File: src/rtl/pr_softreg_regfile_pkg.sv
// ---------------------------------------------------------------------------
// pr_softreg_regfile_pkg
// Register map and state encoding shared by the PageRank SoftReg responder
// and anything that talks to it.
//   - ADDR_*        : SoftReg register addresses. The seven configuration
//                     registers occupy addresses 0..NUM_CFG-1, so a cfg
//                     address doubles as its index into the cfg array.
//   - state_e       : responder state (CONFIG, RUNNING, DONE).
// ---------------------------------------------------------------------------
package pr_softreg_regfile_pkg;

    localparam int unsigned NUM_CFG = 7;

    // Configuration registers (index == address)
    localparam int unsigned ADDR_N_VERT           = 0;
    localparam int unsigned ADDR_N_INEDGES        = 1;
    localparam int unsigned ADDR_VADDR            = 2;
    localparam int unsigned ADDR_IEADDR           = 3;
    localparam int unsigned ADDR_WRITE_ADDR0      = 4;
    localparam int unsigned ADDR_WRITE_ADDR1      = 5;
    localparam int unsigned ADDR_N_ROUNDS         = 6;
    // Control / status registers
    localparam int unsigned ADDR_DO_INIT          = 7;
    localparam int unsigned ADDR_DONE_READ_PARAMS = 8;
    localparam int unsigned ADDR_STATUS           = 9;
    localparam int unsigned ADDR_CYCLE_CNT        = 10;

    typedef enum logic [1:0] {
        ST_CONFIG  = 2'd0,
        ST_RUNNING = 2'd1,
        ST_DONE    = 2'd2
    } state_e;

endpackage

File: src/rtl/pr_softreg_regfile.sv
// ---------------------------------------------------------------------------
// pr_softreg_regfile
// SoftReg responder for the PageRank accelerator. Host writes land in the
// configuration registers, a DONE_READ_PARAMS write launches the core with a
// one-cycle start pulse, reads are answered with latency 1, and the core's
// completion status is returned as an unsolicited response.
// Ports:
//   clk, rst                    clock, asynchronous active-high reset
//   softreg_req_*               host request (valid, isWrite, addr, data)
//   softreg_resp_valid/_data    one-cycle response strobe and payload
//   cfg_*                       latched configuration towards the core
//   cfg_do_init                 bit 0 of the last DO_INIT write
//   core_start                  one-cycle start pulse to the core
//   core_done, core_status      completion pulse and status from the core
// ---------------------------------------------------------------------------
module pr_softreg_regfile
    import pr_softreg_regfile_pkg::*;
#(
    parameter int ADDR_W = 32,
    parameter int DATA_W = 64,
    parameter int CNT_W  = 64
) (
    input  logic              clk,
    input  logic              rst,
    input  logic              softreg_req_valid,
    input  logic              softreg_req_isWrite,
    input  logic [ADDR_W-1:0] softreg_req_addr,
    input  logic [DATA_W-1:0] softreg_req_data,
    output logic              softreg_resp_valid,
    output logic [DATA_W-1:0] softreg_resp_data,
    output logic [DATA_W-1:0] cfg_n_vert,
    output logic [DATA_W-1:0] cfg_n_inedges,
    output logic [DATA_W-1:0] cfg_vaddr,
    output logic [DATA_W-1:0] cfg_ieaddr,
    output logic [DATA_W-1:0] cfg_waddr0,
    output logic [DATA_W-1:0] cfg_waddr1,
    output logic [DATA_W-1:0] cfg_n_rounds,
    output logic              cfg_do_init,
    output logic              core_start,
    input  logic              core_done,
    input  logic [DATA_W-1:0] core_status
);

    logic [DATA_W-1:0] cfg_q [NUM_CFG];
    logic              do_init_q;
    state_e            state_q;
    logic [CNT_W-1:0]  cnt_q, cnt_d;
    logic [DATA_W-1:0] status_q;
    logic              start_q;
    logic              resp_valid_q, resp_valid_d;
    logic [DATA_W-1:0] resp_data_q, resp_data_d;
    // One-deep holding slots for a response that lost arbitration
    logic              rd_pend_q, rd_pend_d;
    logic [DATA_W-1:0] rd_pend_data_q, rd_pend_data_d;
    logic              cmp_pend_q, cmp_pend_d;

    logic              wr_en, rd_en, cmp_en, drp_wr;
    logic [DATA_W-1:0] rd_data;

    // Writes are only honoured outside a run so the core sees stable config
    assign wr_en  = softreg_req_valid && softreg_req_isWrite && (state_q != ST_RUNNING);
    assign rd_en  = softreg_req_valid && !softreg_req_isWrite;
    assign cmp_en = core_done && (state_q == ST_RUNNING);
    assign drp_wr = wr_en && (softreg_req_addr == ADDR_W'(ADDR_DONE_READ_PARAMS));

    // Read data mux; unknown addresses return 0
    always_comb begin
        rd_data = '0;
        for (int i = 0; i < NUM_CFG; i++) begin
            if (softreg_req_addr == ADDR_W'(i)) rd_data = cfg_q[i];
        end
        if (softreg_req_addr == ADDR_W'(ADDR_DO_INIT))   rd_data = DATA_W'(do_init_q);
        if (softreg_req_addr == ADDR_W'(ADDR_STATUS))    rd_data = status_q;
        if (softreg_req_addr == ADDR_W'(ADDR_CYCLE_CNT)) rd_data = DATA_W'(cnt_q);
    end

    // Response arbitration: a held response is oldest and goes first, then a
    // fresh read, then a fresh completion. Whatever loses waits one cycle in
    // its slot. At most one response is ever waiting because a completion can
    // only occur once per run and a write cycle (needed to restart) drains it.
    always_comb begin
        logic busy;
        busy           = 1'b0;
        resp_valid_d   = 1'b0;
        resp_data_d    = '0;
        rd_pend_d      = 1'b0;
        rd_pend_data_d = rd_pend_data_q;
        cmp_pend_d     = 1'b0;
        if (rd_pend_q) begin
            resp_valid_d = 1'b1;
            resp_data_d  = rd_pend_data_q;
            busy         = 1'b1;
        end
        if (cmp_pend_q) begin
            if (!busy) begin
                resp_valid_d = 1'b1;
                resp_data_d  = status_q;
                busy         = 1'b1;
            end else begin
                cmp_pend_d = 1'b1;
            end
        end
        if (rd_en) begin
            if (!busy) begin
                resp_valid_d = 1'b1;
                resp_data_d  = rd_data;
                busy         = 1'b1;
            end else begin
                rd_pend_d      = 1'b1;
                rd_pend_data_d = rd_data;
            end
        end
        if (cmp_en) begin
            if (!busy) begin
                resp_valid_d = 1'b1;
                resp_data_d  = core_status;
            end else begin
                cmp_pend_d = 1'b1;
            end
        end
    end

    // Run counter: cleared on launch, counts running cycles up to (not
    // including) the completion cycle, saturates instead of wrapping.
    always_comb begin
        cnt_d = cnt_q;
        if (drp_wr) begin
            cnt_d = '0;
        end else if ((state_q == ST_RUNNING) && !core_done && (cnt_q != {CNT_W{1'b1}})) begin
            cnt_d = cnt_q + 1'b1;
        end
    end

    always_ff @(posedge clk or posedge rst) begin
        if (rst) begin
            for (int i = 0; i < NUM_CFG; i++) cfg_q[i] <= '0;
            do_init_q      <= 1'b0;
            state_q        <= ST_CONFIG;
            cnt_q          <= '0;
            status_q       <= '0;
            start_q        <= 1'b0;
            resp_valid_q   <= 1'b0;
            resp_data_q    <= '0;
            rd_pend_q      <= 1'b0;
            rd_pend_data_q <= '0;
            cmp_pend_q     <= 1'b0;
        end else begin
            cnt_q          <= cnt_d;
            start_q        <= drp_wr;
            resp_valid_q   <= resp_valid_d;
            resp_data_q    <= resp_data_d;
            rd_pend_q      <= rd_pend_d;
            rd_pend_data_q <= rd_pend_data_d;
            cmp_pend_q     <= cmp_pend_d;
            if (wr_en) begin
                for (int i = 0; i < NUM_CFG; i++) begin
                    if (softreg_req_addr == ADDR_W'(i)) cfg_q[i] <= softreg_req_data;
                end
                if (softreg_req_addr == ADDR_W'(ADDR_DO_INIT)) do_init_q <= softreg_req_data[0];
            end
            if (cmp_en) status_q <= core_status;
            case (state_q)
                ST_CONFIG:  if (drp_wr) state_q <= ST_RUNNING;
                ST_RUNNING: if (core_done) state_q <= ST_DONE;
                ST_DONE:    if (drp_wr) state_q <= ST_RUNNING;
                default:    state_q <= ST_CONFIG;
            endcase
        end
    end

    assign softreg_resp_valid = resp_valid_q;
    assign softreg_resp_data  = resp_data_q;
    assign cfg_n_vert         = cfg_q[ADDR_N_VERT];
    assign cfg_n_inedges      = cfg_q[ADDR_N_INEDGES];
    assign cfg_vaddr          = cfg_q[ADDR_VADDR];
    assign cfg_ieaddr         = cfg_q[ADDR_IEADDR];
    assign cfg_waddr0         = cfg_q[ADDR_WRITE_ADDR0];
    assign cfg_waddr1         = cfg_q[ADDR_WRITE_ADDR1];
    assign cfg_n_rounds       = cfg_q[ADDR_N_ROUNDS];
    assign cfg_do_init        = do_init_q;
    assign core_start         = start_q;

endmodule

File: config.mk
export PLATFORM = asap7
export DESIGN_NAME = pr_softreg_regfile
export DESIGN_NICKNAME = d
export VERILOG_FILES = /design/src/rtl/pr_softreg_regfile_pkg.sv /design/src/rtl/pr_softreg_regfile.sv
export SDC_FILE = /design/constraint.sdc
export NUM_CORES = 2
export LEC_CHECK = 0
export BUFFER_PORTS_ARGS = -buffer_cell BUFx2_ASAP7_75t_R
export CORE_MARGIN = 1
export CORE_UTILIZATION = 53
export CORNER = BC
export CTS_BUF_LIST = BUFx4_ASAP7_75t_R
export DETAILED_ROUTE_END_ITERATION = 8
export HOLD_SLACK_MARGIN = 3.0
export PLACE_DENSITY = 0.79
export SLEW_MARGIN = 25
export SYNTH_ARGS = -nofsm -noshare
export SYNTH_HDL_FRONTEND = slang
export SYNTH_SLANG_ARGS = --single-unit
File: constraint.sdc
# times in ps, capacitances in fF
create_clock -name clk -period 1530 [get_ports clk]
set_input_delay 153 -clock clk [delete_from_list [all_inputs] [get_ports clk]]
set_output_delay 153 -clock clk [all_outputs]
set_load 10 [all_outputs]
---- After elaboration in Yosys (flattened, before gate mapping) ----
Index checks and enable logic that the tools add are counted.
cells by class
  add/sub/neg operators ................... 1
  equality and inequality tests ........... 16
  multiplexer cells ....................... 32
  reduce and logical (&&, ||, !) cells .... 23
operators by type and width
  kind                     count
  $mux W64                 19
  $eq A32 B3 Y1 const B    4
  $eq A32 B4 Y1 const B    3
  $add A64 B1 Y64 const B  1
  $eq A32 B2 Y1 const B    2
  $ne A64 B64 Y1 const B   1
  $eq A32 B1 Y1 const B    1
  $logic_not A32 Y1        1
  $reduce_and A2 Y1        10
  $mux W1                  10
  $logic_and A1 B1 Y1      7
  $mux W2                  2
  $ne A2 B1 Y1 const B     2
  $pmux W2 S2              1
  $eq A2 B1 Y1 const B     1
  $eq A2 B2 Y1 const B     1
  $logic_not A1 Y1         2
  $logic_not A2 Y1         1
  $ne A2 B2 Y1 const B     1
  $reduce_bool A2 Y1       1
  $reduce_or A2 Y1         1
word-level totals
  flip-flop bits (word level) ............. 711
  output and inout bits ................... 515
  logic and storage cells ................. 89

---- Longest topological paths before layout ----
  word-level depth ........................ 15
  depth in mapped cells ................... 11
  depth with buffers taken out ............ 8

---- Worst setup path before layout ----
No wires, ideal clock.
  path type ............................... input-to-reg
  from .................................... in softreg_req_addr[5]
  to ...................................... reg resp_data_q[25] (netlist: softreg_resp_data[25])
  setup time .............................. 15.2 ps
  data arrival time ....................... 399.4 ps
  required time ........................... 1514.8 ps
  setup slack ............................. 1115.4 ps
  stages .................................. 10
  path buffers ............................ 2
  cell sequence ........................... OR4x1 -> OR5x1 -> BUFx3 -> OR4x2 -> BUFx6f -> OA22x2 -> AO32x1 -> OA211x2 -> OA222x2 -> AOI21x1
on the way
  longest elaborated chain between the ends .. 15
  elaborated cells between the ends (all ways) .. 24
  classes of those cells .................. eq/ne: 9; mux: 14; reduce/logical: 1
RTL lines
  what                    line                       RTL
  start: declaration      pr_softreg_regfile.sv:27   input logic [ADDR_W-1:0] softreg_req_addr,
  $logic_not A32 Y1       pr_softreg_regfile.sv:70   if (softreg_req_addr == ADDR_W'(i)) rd_data = cfg_q[i];
  $mux W64 (7 in series)  pr_softreg_regfile.sv:70
  $mux W64                pr_softreg_regfile.sv:72   if (softreg_req_addr == ADDR_W'(ADDR_DO_INIT)) rd_data = DATA_W'(do_init_q);
  $mux W64                pr_softreg_regfile.sv:73   if (softreg_req_addr == ADDR_W'(ADDR_STATUS)) rd_data = status_q;
  $mux W64 (*)            pr_softreg_regfile.sv:74   if (softreg_req_addr == ADDR_W'(ADDR_CYCLE_CNT)) rd_data = DATA_W'(cnt_q);
  $mux W64 (*)            pr_softreg_regfile.sv:104  if (!busy) begin
  $mux W64 (*)            pr_softreg_regfile.sv:103  if (rd_en) begin
  $mux W64                pr_softreg_regfile.sv:114  if (!busy) begin
  $mux W64 (*)            pr_softreg_regfile.sv:113  if (cmp_en) begin
  net resp_data_d[25]     pr_softreg_regfile.sv:51   logic [DATA_W-1:0] resp_data_q, resp_data_d;
  end signal: assignment  pr_softreg_regfile.sv:151  resp_data_q <= resp_data_d;
  end: declaration        pr_softreg_regfile.sv:51
Mark *: on every way through the listed nets, which the timed path passes. The rest lies on a longest branch.
A chain may end at the register's enable or synchronous reset.

---- Worst setup path after layout ----
  from .................................... in softreg_req_addr[0]
  to ...................................... reg resp_data_q[34] (netlist: softreg_resp_data[34])
The elaborated chain is that of the path after synthesis.

==> results.yml <==
worst_setup_path:
  cp.required_ps: 1600
  endpoint_kind: "flop"
  start_kind: "primary input"
  crit_fanout: 52
  path_class: "primary input to flop"
  critical_path_arrival_ps: 662
sta:
  finClkSkew_ps: 7.82
  hold_viol: 0
  worst_pin_slew_ps: 261
  final-max-slew-violation-count: 0
  setup_violations: 0
  relSlewSlack_pct: 18.4
  tns_ps: 0
  fin_ws_ps: 937
  rsz0062_at_grt: "no"
  timing.hold.ws_ps: 39.8
  fin_crit_ps: 593
  fmax_mhz: 1690
  period_share_pct: 38.7
clock_network:
  clk_latency_ps: 92
  cts_max_level: 3
  cts_setup_buffers: 0
  ctsResizeCount: 0
  cts_tree: "built"
  cts_buffers: 117
  cts_root_buf: "BUFx4"
  cts.sinks: 711
  cts_hold_buf: 0
  cts_buffer_depth: 3
  clk_pin_slew_ps: 14
place:
  routabilityCongestion: 0.655
  portBuffers: 679
  dp_slack_ps: 865
  placed_cells: 5184
  place_area_um2: 619
  dpl.hpwl_mm: 13.4
synthesis:
  yosysWarnings: 1
  synth_ff_type: "DFFASRHQNx1"
  ys_async_sr_fraction_pct: 100
  yosysSeqAreaShare_pct: 49.3
  synthCells: 3750
  ys_ff_latch: 711
  synth_cell_types: 38
  syn-cell-area_um2: 547
  syn_avg_cell_area_um2: 0.146
route:
  drtIter0Drc: 1552
  drc_errors: 0
  wl_m3_mm: 8.37
  wl_m2_mm: 5.30
  wire_per_inst_um: 3.51
  drtAntennaViolNets: 0
  wl_m4_mm: 4.31
  vias_per_cell: 8.51
  wl_mm: 18.9
  first_pass_iters: 4
  vias: 45917
power_and_ir_drop:
  p_leak_nw: 395
  power_density_nw_per_um2: 1870
  fin_total_pwr_mw: 1.20
  peakVddDrop_mv: 0.697
die:
  coreArea_um2: 1020
  num_rows: 118
  die_area_um2: 1160
  fp.dieH_um: 34.1
  initial_core_util_pct: 53.5
  ioPinCount: 680
  dieWidth_um: 34.1
run:
  cap_violations: 0
hold_path:
  hp-class: "flop to flop"
finish:
  final_cell_mix: "DFFASRHQNx1 (711), TIEHIx1 (711), BUFx2 (679)"
  n_fill_cell: 5422
  nets: 5183
  layout-drive-gt1-share_pct: 39.4
  fin_area_um2: 642
  stdcell_count: 5396
  syn_to_final_growth_pct: 17.4
  final_util_pct: 62.8
  n_antenna_cell: 0
global_route:
  track_usage_pct: 18.8
  grt_pass1_vias: 38708
  grt-ovfl-total: 0
  grt_pass1_wl_mm: 26.1
  grt_max_degree: 113
outcome:
  outcome: "finished, final reports clean"
layout make-up:
| type | instances | area (µm²) | area share, % |
|---|---|---|---|
| sequential | 711 | 270 | 42.0 |
| multi-input combinational | 2204 | 233 | 36.3 |
| timing repair buffer | 721 | 56.2 | 8.76 |
| tie | 711 | 31.1 | 4.85 |
| inverter | 552 | 24.2 | 3.77 |
| clock buffer | 175 | 17.9 | 2.78 |
| tap | 296 | 8.63 | 1.34 |
| clock inverter | 26 | 1.53 | 0.239 |
critical path: stages:
cell and delay [ps]:
BUFx2 44, INVx1 77, BUFx3 44, OR5x1 65, OR4x2 106, OA22x2 43, AO32x1 26, OA211x2 30
OA222x2 25, AOI21x1 9
kinds of logic after synthesis:
group | Yosys count | share of synthesized area, %
compound gates | 1275 | 26.8
other cells | 1 | 0.00800
buf+inv | 834 | 8.21
flops | 711 | 49.3
simple gates | 902 | 14.9
xor+xnor | 27 | 0.792
flip-flops by register name, summed over array words and instances, names as in the netlist:
| name | flops |
|---|---|
| cmp_pend_q | 1 |
| softreg_resp_data | 64 |
| cfg_vaddr | 64 |
| cfg_n_inedges | 64 |
| rd_pend_data_q | 64 |
| cfg_waddr1 | 64 |
| cfg_waddr0 | 64 |
| core_start | 1 |
| cfg_n_rounds | 64 |
| softreg_resp_valid | 1 |
| cfg_n_vert | 64 |
| rd_pend_q | 1 |
| cfg_ieaddr | 64 |
| status_q | 64 |
| cfg_do_init | 1 |
| state_q | 2 |
| cnt_q | 64 |
where the power goes:
group / switching (mW) / internal, mW / total, mW
Combinational: 0.0641 / 0.0327 / 0.0971
Sequential: 0.0151 / 0.550 / 0.565
Clock: 0.267 / 0.274 / 0.541
Total: 0.346 / 0.857 / 1.20
cells in the mapped netlist (all sizes together), types with 16 or more instances:
master	n	area, µm²
DFFASRHQN	711	270
OA21	623	63.6
INV	552	24.1
NAND2	423	37.0
BUF	282	20.7
AO21	201	17.6
AND2	114	9.97
OA222	109	19.1
AOI21	102	11.9
OR3	92	8.05
OA22	69	10.1
NOR2	58	5.07
AND3	52	4.55
OR2	50	4.37
OAI21	47	5.48
OR4	47	4.81
OA211	46	5.37
OR5	36	4.20
XOR2	24	3.85
AND4	16	1.63
final timing paths:
kind / cells past startpoint / start / slack, ps / to
setup / recovery: 10 / softreg_req_addr[0] / 937 / softreg_resp_data[34]
hold / removal: 1 / rd_pend_data_q[0] / 40 / rd_pend_data_q[0]
setup reg to reg: 7 / state_q[1] / 1117 / softreg_resp_data[27]
hold reg to reg: 1 / rd_pend_data_q[0] / 40 / rd_pend_data_q[0]
max in group asynchronous: 6 / rst / 1193 / cfg_n_vert[45]
min in group asynchronous: 2 / rst / 74 / softreg_resp_data[63]
metal layers:
layer	track usage [%]	part of all wire [%]	vias up
M2	42.3	28	24572
M1	-	-	14558
M4	11.6	23	864
M7	0.263	0.16	-
M5	5.57	4.8	34
M6	0.0372	0.13	6
M3	34.5	44	5883
No activity file was read; power rests on OpenSTA's default activity.
